==> src/rtl/bus_pkg.sv <==
// Shared bus timing definitions: the eight instruction-cycle phases and cycle length,
// used by the ROM reader and by the ROM/RAM bus models.
package bus_pkg;

  localparam int CYCLE_LEN = 8;

  typedef enum logic [2:0] {
    PH_A1 = 3'd0,
    PH_A2 = 3'd1,
    PH_A3 = 3'd2,
    PH_M1 = 3'd3,
    PH_M2 = 3'd4,
    PH_X1 = 3'd5,
    PH_X2 = 3'd6,
    PH_X3 = 3'd7
  } phase_t;

  function automatic phase_t next_phase(input phase_t p);
    return (p == PH_X3) ? PH_A1 : phase_t'(p + 3'd1);
  endfunction

endpackage

==> src/rtl/bus_phase_gen.sv <==
// Free-running 8-phase instruction-cycle counter with a registered sync strobe
// that is high exactly while the phase is X3.
module bus_phase_gen
  import bus_pkg::*;
(
  input  logic   clock,
  input  logic   reset,
  input  logic   halt,
  output phase_t phase,
  output logic   sync
);

  // Reset lands in X3 so the first cycle after reset is a sync cycle.
  always_ff @(posedge clock) begin
    if (reset) begin
      phase <= PH_X3;
      sync  <= 1'b1;
    end else if (!halt) begin
      phase <= next_phase(phase);
      sync  <= (next_phase(phase) == PH_X3);
    end
  end

endmodule

==> src/rtl/rom_bus_reader.sv <==
// ROM byte reader on the shared 4-bit bus. Defining BUS_READER_BURST_EN adds req_len
// and reads req_len+1 consecutive bytes per request.
module rom_bus_reader
  import bus_pkg::*;
#(
  parameter logic [11:0] IDLE_ADDR = 12'h000
) (
  input  logic        clock,
  input  logic        reset,
  input  logic        halt,
  input  logic        req_valid,
  input  logic [11:0] req_addr,
`ifdef BUS_READER_BURST_EN
  input  logic [3:0]  req_len,
`endif
  output logic        req_ready,
  output logic        rsp_valid,
  output logic [7:0]  rsp_data,
  input  logic [3:0]  data_i,
  output logic [3:0]  data_o,
  output logic        data_en,
  output logic        sync,
  output logic        rom_cmd,
  output logic        ram_cmd_n
);

  phase_t      phase;
  phase_t      nxt_phase;
  logic        pending_valid;
  logic [11:0] pending_addr;
`ifdef BUS_READER_BURST_EN
  logic [3:0]  pending_len;
`endif
  logic        active;
  logic [11:0] cur_addr;
  logic [3:0]  hi_nib;
  logic        active_next;
  logic [11:0] addr_next;
  logic [11:0] bus_addr;

  bus_phase_gen u_phase_gen (
    .clock (clock),
    .reset (reset),
    .halt  (halt),
    .phase (phase),
    .sync  (sync)
  );

  assign nxt_phase = next_phase(phase);
  assign req_ready = !pending_valid;
  assign ram_cmd_n = 1'b1;
  assign rsp_valid = active && (phase == PH_X1) && !halt;

  // Promotion happens on the X3->A1 edge; the bus outputs for the coming cycle
  // must already see the promoted request so they can be registered.
  always_comb begin
    active_next = active;
    addr_next   = cur_addr;
    if (phase == PH_X3) begin
      active_next = pending_valid;
      addr_next   = pending_addr;
    end
    bus_addr = active_next ? addr_next : IDLE_ADDR;
  end

  always_ff @(posedge clock) begin
    if (reset) begin
      pending_valid <= 1'b0;
      pending_addr  <= '0;
`ifdef BUS_READER_BURST_EN
      pending_len   <= '0;
`endif
      active        <= 1'b0;
      cur_addr      <= '0;
      hi_nib        <= '0;
      rsp_data      <= '0;
      data_en       <= 1'b0;
      data_o        <= '0;
      rom_cmd       <= 1'b0;
    end else if (!halt) begin
      active   <= active_next;
      cur_addr <= addr_next;

      // A burst keeps the pending slot occupied, stepping its address, until its last byte is promoted.
      if (phase == PH_X3 && pending_valid) begin
`ifdef BUS_READER_BURST_EN
        if (pending_len == 4'd0) begin
          pending_valid <= 1'b0;
        end else begin
          pending_addr <= pending_addr + 12'd1;
          pending_len  <= pending_len - 4'd1;
        end
`else
        pending_valid <= 1'b0;
`endif
      end else if (req_valid && !pending_valid) begin
        pending_valid <= 1'b1;
        pending_addr  <= req_addr;
`ifdef BUS_READER_BURST_EN
        pending_len   <= req_len;
`endif
      end

      if (phase == PH_M1)
        hi_nib <= data_i;
      if (phase == PH_M2 && active)
        rsp_data <= {hi_nib, data_i};

      data_en <= (nxt_phase == PH_A1) || (nxt_phase == PH_A2) || (nxt_phase == PH_A3);
      rom_cmd <= (nxt_phase == PH_A3) && active_next;
      case (nxt_phase)
        PH_A1:   data_o <= bus_addr[3:0];
        PH_A2:   data_o <= bus_addr[7:4];
        PH_A3:   data_o <= bus_addr[11:8];
        default: data_o <= 4'h0;
      endcase
    end
  end

endmodule

==> config.mk <==
export PLATFORM = asap7
export DESIGN_NAME = rom_bus_reader
export DESIGN_NICKNAME = d
export VERILOG_FILES = /design/src/rtl/bus_pkg.sv /design/src/rtl/bus_phase_gen.sv /design/src/rtl/rom_bus_reader.sv
export SDC_FILE = /design/constraint.sdc
export NUM_CORES = 1
export LEC_CHECK = 0
export ABC_AREA = 1
export BUFFER_PORTS_ARGS = -buffer_cell BUFx2_ASAP7_75t_R
export CORE_MARGIN = 0.5
export CORE_UTILIZATION = 50
export CORNER = TC
export DETAILED_ROUTE_END_ITERATION = 12
export GPL_TIMING_DRIVEN = 0
export PLACE_DENSITY_LB_ADDON = 0.05
export SYNTH_ARGS = -nofsm -noshare
export SYNTH_HDL_FRONTEND = slang
export SYNTH_SLANG_ARGS = --single-unit
==> constraint.sdc <==
# times in ps, capacitances in fF
create_clock -name clock -period 350 [get_ports clock]
set_input_delay 70 -clock clock [delete_from_list [all_inputs] [get_ports clock]]
set_output_delay 70 -clock clock [all_outputs]
set_load 0.5 [all_outputs]
# == After elaboration in Yosys (flattened, before gate mapping) ==
# Cells that the tools add are included.
# totals
out_inout_bits,18
wordCells,44
input_bits,20
register_bits,48
# classes
n_reduce_logical,16
bitwise,2
mux,7
add_sub_neg,1
n_eq_ne,7
# op_table
operator,n
12-bit 2-to-1 mux,2
"3-bit == test, second input constant",4
4-bit case mux with 3 select lines,1
"3-bit by 2-bit == test with 1-bit output, second input constant",2
1-bit logical AND,6
2-bit AND reduction,3
"3-bit by 1-bit adder with 3-bit output, second input constant",1
"3-bit by 1-bit == test with 1-bit output, second input constant",1
3-bit logical NOT,1
1-bit 2-to-1 mux,3
3-bit 2-to-1 mux,1
3-bit AND reduction,1
1-bit logical NOT,2
1-bit logical OR,2
1-bit inverter,2
2-bit nonzero test,1

# == Logic depth before layout (Yosys ltp) ==
# Gate-level depths: netlist of run 1.
# depth
depth_word,5
depth_mapped,7
depth_no_buf,6

# == Hierarchy ==
# From an unflattened synthesis of run 1, not the netlist that was laid out.
# unflattened
cells_unflattened,245
area_unflattened_um2,30.880
# by_module_without_submodules
mod,area_per_inst_um2,cells_per_inst,seq_area_each_um2,n_inst
rom_bus_reader,27.906,223,11.664,1
bus_phase_gen,2.974,22,1.166,1

# == Worst setup path before layout of run 1 ==
# No wires, ideal clock.
# synth_path
kind,input -> register
startpoint,in halt
endpoint,reg pending_addr[11]
setup_time_ps,17.5
stages,6
n_path_buf,2
setup_slack_ps,117.2
required_time_ps,332.5
t_arrival_ps,215.3
cell_sequence,BUFx3 -> INVx3 -> AND3x1 -> BUFx3 -> OA21x2 -> OA21x2
# synth_between
elab_chain_len,2
# synth_lines
item,line_no,rtl
from (decl),rom_bus_reader.sv:10,"input logic halt,"
1-bit inverter (no source line),--,
3-bit AND reduction (no source line),--,
to (signal assigned),rom_bus_reader.sv:98,pending_addr <= req_addr;
to (decl),rom_bus_reader.sv:30,logic [11:0] pending_addr;
# Every way passes these cells.
# A chain may end at the register's enable or synchronous reset.

# == Worst setup path after layout of run 1 ==
# layout_path
startpoint,reg u_phase_gen.phase[1]
endpoint,out rsp_valid
# layout_between
elab_chain_len,3
# layout_lines
item,line_no,rtl
from (decl),bus_phase_gen.sv:9,"output phase_t phase,"
from (signal assigned),bus_phase_gen.sv:19,phase <= next_phase(phase);
3-bit == test,rom_bus_reader.sv:52,assign rsp_valid = active && (phase == PH_X1) && !halt;
1-bit logical AND (2 in a row),rom_bus_reader.sv:52,
to (decl),rom_bus_reader.sv:17,"output logic rsp_valid,"
# Every way passes these cells.

==> flow_summary_export.csv, run 1 <==
group,metric,value,unit
pwr,p_switching,0.0874,mW
critical_path,path_cells,"INVx1 > NOR2x1 > AND3x1 > BUFx2",
grt,grt_pass1_wl,861,um
critical_path,worstSetupPathType,"flip-flop to output pin",
grt,overflow,0,
timing,worst_pin_slew,64.1,ps
critical_path,r2r_cells,6,
timing,max_freq,3380,MHz
critical_path,cp_slowest_cell,"DFFHQNx1",
pwr,netSwitchingFraction,28.9,%
timing,rsz0062_at_grt,"no",
synth,synth_area_leaders,"DFFHQNx1 (40%), OA21x2 (14%), AOI21x1 (9.8%)",
finish,nets,313,
run_status,outcome,"completed",
routing,drtAntennaViolNets,0,
place,io_buffers,35,
floorplan,die_w,9.01,um
routing,drt_iter0_markers,12,
routing,firstDrtPassIters,3,
synth,yosys_warnings,1,
worst_hold_path,worstHoldPathType,"primary input to flip-flop",
clock_network,cts_resized,0,
timing,setup_violations,0,
floorplan,dieArea,81.3,um^2
critical_path,worstReg2RegStart,"u_phase_gen.phase[1]",
synth,syn_inst,251,
timing,finalSetupTns,0,ps
synth,yosysUniqueCellTypes,25,
clock_network,clkLatencyLatePin,55,ps
finish,finalNonFillerCells,352,
finish,final_common_cell,"BUFx2",
clock_network,tritoncts,"done",
pwr,p_per_area,8150,nW/um^2
critical_path,worst-endpoint-arrival,226,ps
critical_path,r2r_slack,106,ps
grt,grt_pass1_vias,1955,
routing,vias,2117,
grt,grt_max_degree,14,
floorplan,core-area,62.2,um^2
synth,synth_seq_area_share,39.9,%
clock_network,holdBufCountCts,0,
critical_path,crit_path_start_kind,"flip-flop",
synth,synth_top_cell_by_area,"DFFHQNx1",
clock_network,clockBufferDepth,2,
clock_network,cts.sinks,44,
floorplan,rows,29,
pwr,pwr-share-clk,26.1,%
synth,syn_avg_cell_area,0.128,um^2
critical_path,r2r_end,"data_o[1]",
synth,syn_area,32.1,um^2
pwr,power.leakage,33.0,nW
floorplan,start_util,51.7,%
synth,ys_seq_elements,44,
grt,grtUsageTotal,8.64,%
critical_path,worst_ep_required_time,280,ps
pwr,internal_power,0.215,mW
pwr,power.total,0.302,mW
place,hpwl,395,um
routing,drc,0,
synth,yosys.area.top_type_share,39.9,%
critical_path,path_buf_inv,2,
pwr,vdd_drop_max,1.82,mV
timing,max_slew_margin,80.0,%
clock_network,worst_setup_hold_path_clk_slew,41,ps
worst_hold_path,hp-start,"req_addr[3]",
timing,final-hold-violation-count,0,
worst_hold_path,holdPathEnd,"pending_addr[3]",
finish,fillers,341,
routing,viasPerCell,6.01,
finish,num_antenna_cells,0,
critical_path,max_stage_delay,71,ps
floorplan,dieHeight,9.01,um
clock_network,postCtsSetupBuffers,0,
timing,layout_setup_ws,54.1,ps
critical_path,worstPathMaxFanout,5,
critical_path,worst_setup_path_end_kind,"output pin",
clock_network,root_buffer,"BUFx2",
finish,fin_area,37.1,um^2
pwr,comb_power_share,20.5,%
place,dpl-instance-area,36.4,um^2
routing,avgRoutedWirePerCell,1.48,um
finish,final_util,59.7,%
place,pre_cts_slack,99.2,ps
timing,period_share,84.6,%
flow_run,max_cap_viol_count,0,
synth,synth_fp_nets,271,
clock_network,cts_buffers,5,
place,dp.cells,344,
clock_network,h-tree-depth,2,
worst_hold_path,worstHoldPathCells,2,
timing,whs,29.8,ps
pwr,seqPwrFrac,53.4,%
timing,final_max_slew_viol_count,0,
place,gp_congestion,0.530,
timing,skew,5.39,ps
routing,routed_wl,520,um
timing,layout_min_cycle_time,296,ps
floorplan,pin_count,38,
finish,areaGrowthSynthToFinish,15.4,%
critical_path,path_delay_family,"flip-flops",
finish,mostFrequentLayoutCells,"BUFx2 (49), DFFHQNx1 (44), OA21x2 (43), INVx1 (42), AOI21x1 (27)",
finish,drive_gt1_share,39.1,%
layout make-up:
type	instances	area (um^2)	area share (%)
buffer	15	1.40	3.78
clock buffer	7	0.642	1.73
clock inverter	1	0.0729	0.197
inverter	44	2.35	6.33
multi-input combinational	147	15.5	41.8
sequential	44	12.8	34.6
tap	58	1.69	4.56
tie	1	0.0437	0.118
timing repair buffer	35	2.55	6.88
Yosys cell counts:
cell and number:
AND2x2 6, AND3x1 4, AO21x1 10, AO32x1 1, AOI211x1 1, AOI21x1 27, BUFx2 8, BUFx3 3
BUFx4f 1, BUFx6f 3, CKINVDCx16 1, DFFHQNx1 44, INVx1 42, INVx3 1, NAND2x1 17, NAND2x2 2
NAND3x1 4, NAND3x2 1, NOR2x1 14, NOR2x2 2, OA21x2 43, OAI21x1 13, OR2x2 1, OR3x1 1
TIEHIx1 1
worst max path at each step:
stage                          from                to  slack [ps]  cells past startpoint
5_1_grt        u_phase_gen.phase[1]         rsp_valid          44                      4
3_3_place_gp                   halt  pending_addr[11]         100                      6
3_5_place_dp                   halt  pending_addr[11]          99                      6
2_1_floorplan                  halt  pending_addr[11]         117                      6
6_report       u_phase_gen.phase[1]         rsp_valid          54                      4
4_1_cts        u_phase_gen.phase[1]         rsp_valid          54                      4
power groups by stage:
stage          Clock, mW  Sequential, mW  Combinational (mW)
2_1_floorplan          0           0.168              0.0522
3_3_place_gp           0           0.168              0.0618
3_5_place_dp           0           0.168              0.0619
4_1_cts           0.0802           0.162              0.0621
5_1_grt           0.0838           0.162              0.0649
6_report          0.0789           0.162              0.0618
per-layer routing:
layer | share of wire (%) | global-route usage (%) | routed length [um]
M6 | 0 | 0 | 0
M2 | 47 | 22.2 | 243
M4 | 6.2 | 2.61 | 32
M7 | 0 | 0 | 0
M3 | 44 | 15.2 | 227
M5 | 3.1 | 2.50 | 16
logic make-up (layout without fill, tap and decap cells):
| kind of cell | count (synthesis) | in the layout | share of synthesized area (%) |
|---|---|---|---|
| compound gates | 95 | 95 | 31.8 |
| buf+inv | 59 | 102 | 11.7 |
| simple gates | 52 | 52 | 16.4 |
| flops | 44 | 44 | 39.9 |
| other cells | 1 | 1 | 0.136 |
registers in the layout (all words and copies together) (netlist names):
name and count:
u_phase_gen.sync 1, data_o 4, pending_addr 12, data_en 1, rsp_data 8, cur_addr 8, pending_valid 1, u_phase_gen.phase 3
hi_nib 4, rom_cmd 1, active 1
worst reg2reg max path, stage delays in order (launching register included):
cell and delay, ps:
DFFHQNx1 71, INVx1 33, NAND2x2 33, OAI21x1 21, AOI21x1 35, AOI21x1 20
AOI21x1 14
Note: power is estimated with default switching activity, not from simulation.
==> run 2, diff against run 1 <==
Clock period 350 ps to 270 ps, I/O delays scaled along.
==> run 2 against run 1 <==
Worst setup slack worse by 41 ps. Critical path type unchanged. Sequential power is 30% higher. Critical endpoint unchanged. Cell count grew 1.1%. Largest cell class unchanged. Clock-buffer cell count unchanged.
==> flow_summary_export.csv, run 2 (synthesis results as in run 1) <==
group,metric,value,unit
finish,largest_reg_flops,12,
run_status,outcome,"completed",
critical_path,crit_path_start_kind,"flip-flop",
clock_network,root_buffer,"BUFx2",
critical_path,cp_slowest_cell,"DFFHQNx1",
clock_network,clockBufferDepth,2,
finish,drive_gt1_share,40.3,%
finish,areaGrowthSynthToFinish,16.7,%
pwr,power.leakage,33.8,nW
place,gp_congestion,0.530,
grt,grt_pass1_wl,861,um
timing,layout_min_cycle_time,257,ps
critical_path,worstPathMaxFanout,3,
timing,max_slew_margin,79.7,%
timing,skew,5.53,ps
clock_network,worst_setup_hold_path_clk_slew,42,ps
routing,top_layer,"M5",
grt,grt_pass1_vias,1955,
routing,viasPerCell,6.01,
timing,finalSetupTns,0,ps
routing,wl_m4,30,um
finish,mostFrequentLayoutCells,"BUFx2 (49), DFFHQNx1 (44), OA21x2 (43), INVx1 (41), AOI21x1 (27)",
grt,grtUsageTotal,8.64,%
finish,nets,317,
floorplan,rows,29,
critical_path,path_cells,"INVx2 > NOR2x1 > AND3x1 > BUFx2",
timing,whs,13.0,ps
critical_path,worstSetupPathType,"flip-flop to output pin",
finish,largest-register,"pending_addr",
floorplan,die_w,9.01,um
floorplan,dieArea,81.3,um^2
routing,route.m3.wl,231,um
place,dpl-instance-area,36.4,um^2
critical_path,r2r_slack,29,ps
place,io_buffers,35,
timing,setup_violations,0,
finish,top_regs,"pending_addr: 12 flops, cur_addr: 8 flops, rsp_data: 8 flops",
clock_network,cts.sinks,44,
routing,drc,0,
routing,drt-m2-wl,246,um
critical_path,max_stage_delay,73,ps
critical_path,worst_setup_path_end_kind,"output pin",
pwr,vdd_drop_max,2.37,mV
grt,grt_max_degree,14,
timing,rsz0062_at_grt,"no",
finish,regArea,12.8,um^2
floorplan,pin_count,38,
finish,final_common_cell,"BUFx2",
floorplan,core-area,62.2,um^2
routing,avgRoutedWirePerCell,1.47,um
timing,layout_setup_ws,12.7,ps
pwr,p_per_area,10500,nW/um^2
timing,final-hold-violation-count,0,
clock_network,clkLatencyLatePin,56,ps
place,pre_cts_slack,33.2,ps
routing,firstDrtPassIters,3,
floorplan,dieHeight,9.01,um
clock_network,h-tree-depth,2,
timing,final_max_slew_viol_count,0,
worst_hold_path,worstHoldPathType,"primary input to flip-flop",
routing,vias,2139,
place,hpwl,395,um
routing,drt_iter0_markers,11,
clock_network,holdBufCountCts,0,
timing,worst_pin_slew,65.1,ps
floorplan,start_util,51.7,%
clock_network,tritoncts,"done",
finish,num_antenna_cells,0,
critical_path,worst-endpoint-arrival,203,ps
clock_network,cts_buffers,5,
timing,period_share,95.3,%
critical_path,worst_ep_required_time,216,ps
timing,max_freq,3890,MHz
routing,routed_wl,525,um
routing,drtAntennaViolNets,0,
finish,fillers,344,
flow_run,max_cap_viol_count,0,
finish,fin_area,37.5,um^2
grt,overflow,0,
finish,multiInputGateArea,15.5,um^2
==> run 2: changes by cell type in the layout (fill, tap and decap cells not counted) <==
cell	previous run	this run
BUFx3	3	7
INVx1	42	41
BUFx10	1	2
INVx2	0	1
BUFx6f	3	2
==> run 2: timing repair <==
item | CTS | global route
endpoints found under the setup margin | 1 | 1
setup buffers | 0 | 4
hold endpoints to repair | 0 | 0
resized for setup | 1 | 1
pin swaps | 0 | 0
==> run 2: area by class of cell <==
class	count	share of cell area, %
buffer	15	3.89
clock buffer	7	1.71
clock inverter	1	0.194
inverter	44	6.30
multi-input combinational	147	41.3
sequential	44	34.2
tap	58	4.51
tie	1	0.117
timing repair buffer	39	7.74
==> run 2: metrics by stage <==
step | utilization, % | power, mW | instances
final | 60.3 | 0.395 | 356
after global routing | 60.3 | 0.406 | 356
after CTS | 59.7 | 0.394 | 352
after detailed placement | 58.5 | 0.299 | 344
after global placement | 58.5 | 0.298 | 344
after floorplan | - | 0.285 | 251
==> run 2: critical path, delay by kind of cell, from the launching register on <==
kind,cells,cell delay [ps]
AND/OR/NAND/NOR,2,42
buffers and inverters,2,34
flip-flops,1,73
==> run 2: routing by layer <==
metal	global-route usage [%]	vias up
M7	0	-
M6	0	0
M5	2.50	0
M4	2.61	24
M3	15.2	81
M2	22.2	1144
M1	-	890
==> run 2: report_power, final <==
part | switching, mW | leakage (nW) | internal, mW
Clock | 0.0626 | 0.793 | 0.0396
Sequential | 0.00501 | 9.77 | 0.205
Combinational | 0.0462 | 23.2 | 0.0370
==> run 2: final timing paths <==
check / startpoint / to / cells after the start
hold reg to reg: hi_nib[2] / hi_nib[2] / 1
hold / removal: req_addr[3] / pending_addr[3] / 2
setup / recovery: u_phase_gen.phase[1] / rsp_valid / 4
setup reg to reg: u_phase_gen.phase[2] / data_o[1] / 7
==> run 3, diff against run 2 <==
Settings changed: BUFFER_PORTS_ARGS -buffer_cell BUFx2_ASAP7_75t_R to -buffer_cell BUFx3_ASAP7_75t_R, HOLD_SLACK_MARGIN from default to 3.0, SLEW_MARGIN from default to 20.
==> run 3 against run 2 <==
Sequential power barely moved. Worst setup slack improved by 2.0 ps. Utilization rose by 0.59 points. First-iteration DRC count rose by 45%. Clock skew rose by 0.33 ps. Flip-flop and latch count did not move. Critical endpoint unchanged. Largest power group unchanged.
==> flow_summary_export.csv, run 3 (synthesis results as in run 1) <==
group,metric,value,unit
run_status,outcome,"completed",
timing,max_slew_margin,79.7,%
critical_path,r2r_cells,6,
timing,rsz0062_at_grt,"no",
pwr,vdd_drop_max,2.62,mV
pwr,p_switching,0.113,mW
clock_network,cts.sinks,44,
routing,drc,0,
finish,largest-register,"pending_addr",
clock_network,clkLatencyLatePin,56,ps
worst_hold_path,worstHoldPathType,"primary input to flip-flop",
finish,largest_reg_flops,12,
critical_path,crit_path_start_kind,"flip-flop",
timing,period_share,94.6,%
critical_path,worstPathMaxFanout,5,
finish,areaGrowthSynthToFinish,17.9,%
floorplan,core-area,62.2,um^2
place,gp_congestion,0.527,
routing,wl_m4,29,um
clock_network,root_buffer,"BUFx2",
finish,regArea,12.8,um^2
critical_path,worstReg2RegStart,"u_phase_gen.phase[1]",
place,pre_cts_slack,34.0,ps
floorplan,die_w,9.01,um
timing,worst_pin_slew,64.9,ps
finish,num_antenna_cells,0,
critical_path,worstSetupPathType,"flip-flop to output pin",
pwr,internal_power,0.282,mW
clock_network,holdBufCountCts,0,
routing,top_layer,"M5",
clock_network,h-tree-depth,2,
worst_hold_path,hp-start,"req_addr[4]",
worst_hold_path,holdPathEnd,"pending_addr[4]",
grt,grt_max_degree,14,
routing,vias,2098,
routing,avgRoutedWirePerCell,1.47,um
clock_network,tritoncts,"done",
grt,overflow,0,
finish,multiInputGateArea,15.5,um^2
place,dpl-instance-area,36.9,um^2
finish,fillers,361,
floorplan,dieHeight,9.01,um
worst_hold_path,worstHoldPathCells,2,
floorplan,start_util,51.7,%
place,hpwl,394,um
floorplan,dieArea,81.3,um^2
floorplan,rows,29,
pwr,p_per_area,10400,nW/um^2
finish,drive_gt1_share,40.1,%
timing,layout_min_cycle_time,255,ps
pwr,netSwitchingFraction,28.7,%
critical_path,r2r_end,"data_o[1]",
floorplan,pin_count,38,
clock_network,cts_buffers,5,
timing,setup_violations,0,
timing,final_max_slew_viol_count,0,
finish,fin_area,37.9,um^2
pwr,pwr-share-clk,25.8,%
timing,finalSetupTns,0,ps
clock_network,worst_setup_hold_path_clk_slew,41,ps
routing,drt_iter0_markers,16,
routing,viasPerCell,5.91,
timing,skew,5.86,ps
pwr,power.leakage,35.1,nW
pwr,comb_power_share,21.3,%
finish,mostFrequentLayoutCells,"DFFHQNx1 (44), OA21x2 (43), INVx1 (41), BUFx3 (41), AOI21x1 (27)",
timing,max_freq,3920,MHz
timing,final-hold-violation-count,0,
finish,top_regs,"pending_addr: 12 flops, cur_addr: 8 flops, rsp_data: 8 flops",
critical_path,worst-endpoint-arrival,201,ps
grt,grt_pass1_wl,866,um
grt,grt_pass1_vias,1926,
critical_path,worst_ep_required_time,216,ps
finish,final_common_cell,"DFFHQNx1",
clock_network,clockBufferDepth,2,
pwr,seqPwrFrac,52.9,%
routing,routed_wl,522,um
flow_run,max_cap_viol_count,0,
grt,grtUsageTotal,8.72,%
place,io_buffers,35,
routing,route.m3.wl,221,um
routing,firstDrtPassIters,2,
critical_path,worst_setup_path_end_kind,"output pin",
routing,drtAntennaViolNets,0,
finish,nets,316,
routing,drt-m2-wl,253,um
critical_path,r2r_slack,24,ps
timing,layout_setup_ws,14.7,ps
run 3: cell types whose count changed in the layout (fill, tap and decap cells not counted), sizes merged:
| cell | delta |
|---|---|
| BUF | -1 |
run 3: what timing repair did:
action / 4_1_cts / 5_1_grt
setup endpoints to repair: 1 / 1
setup buffers: 1 / 2
resized for setup: 0 / 1
run 3: worst max path at each step:
stage	start	to
floorplan	u_phase_gen.phase[1]	data_o[1]
global placement	u_phase_gen.phase[1]	data_o[1]
detailed placement	u_phase_gen.phase[1]	data_o[1]
CTS	u_phase_gen.phase[2]	rsp_valid
global route	u_phase_gen.phase[1]	rsp_valid
finish	u_phase_gen.phase[1]	rsp_valid
run 3: worst max-delay path: stages (launching register included):
cell,delay [ps]
DFFHQNx1,65
INVx2,20
NOR2x1,18
AND3x1,26
BUFx3,16
run 3: per-stage QoR:
| stage | instances | hold slack [ps] | utilization (%) | power, mW |
|---|---|---|---|---|
| CTS | 353 | 10.5 | 60.6 | 0.397 |
| global route | 355 | 7.60 | 60.9 | 0.408 |
| finish | 355 | 11.7 | 60.9 | 0.396 |
| global placement | 344 | 55.2 | 59.3 | 0.301 |
| detailed placement | 344 | 55.9 | 59.3 | 0.301 |
| floorplan | 251 | 54.0 | - | 0.285 |
run 3: power by group through the flow:
stage	logic (mW)	clock network [mW]	registers [mW]
after detailed placement	0.0825	0	0.218
after CTS	0.0836	0.104	0.209
after global placement	0.0824	0	0.218
final	0.0843	0.102	0.209
after global routing	0.0887	0.109	0.210
after floorplan	0.0676	0	0.218
run 3: final cells by class:
type	count	share of cell area, %
Multi-Input combinational cell	147	40.9
Sequential cell	44	33.9
Timing Repair Buffer	38	8.78
Inverter	44	6.24
Tap cell	58	4.47
Buffer	15	3.70
Clock buffer	7	1.69
Clock inverter	1	0.193
Tie cell	1	0.116
run 3: per-layer routing:
metal | track usage, % | vias to the layer above
M4 | 2.40 | 24
M1 | - | 888
M2 | 23.0 | 1098
M3 | 15.0 | 88
M6 | 0 | 0
M5 | 2.56 | 0
M7 | 0 | -
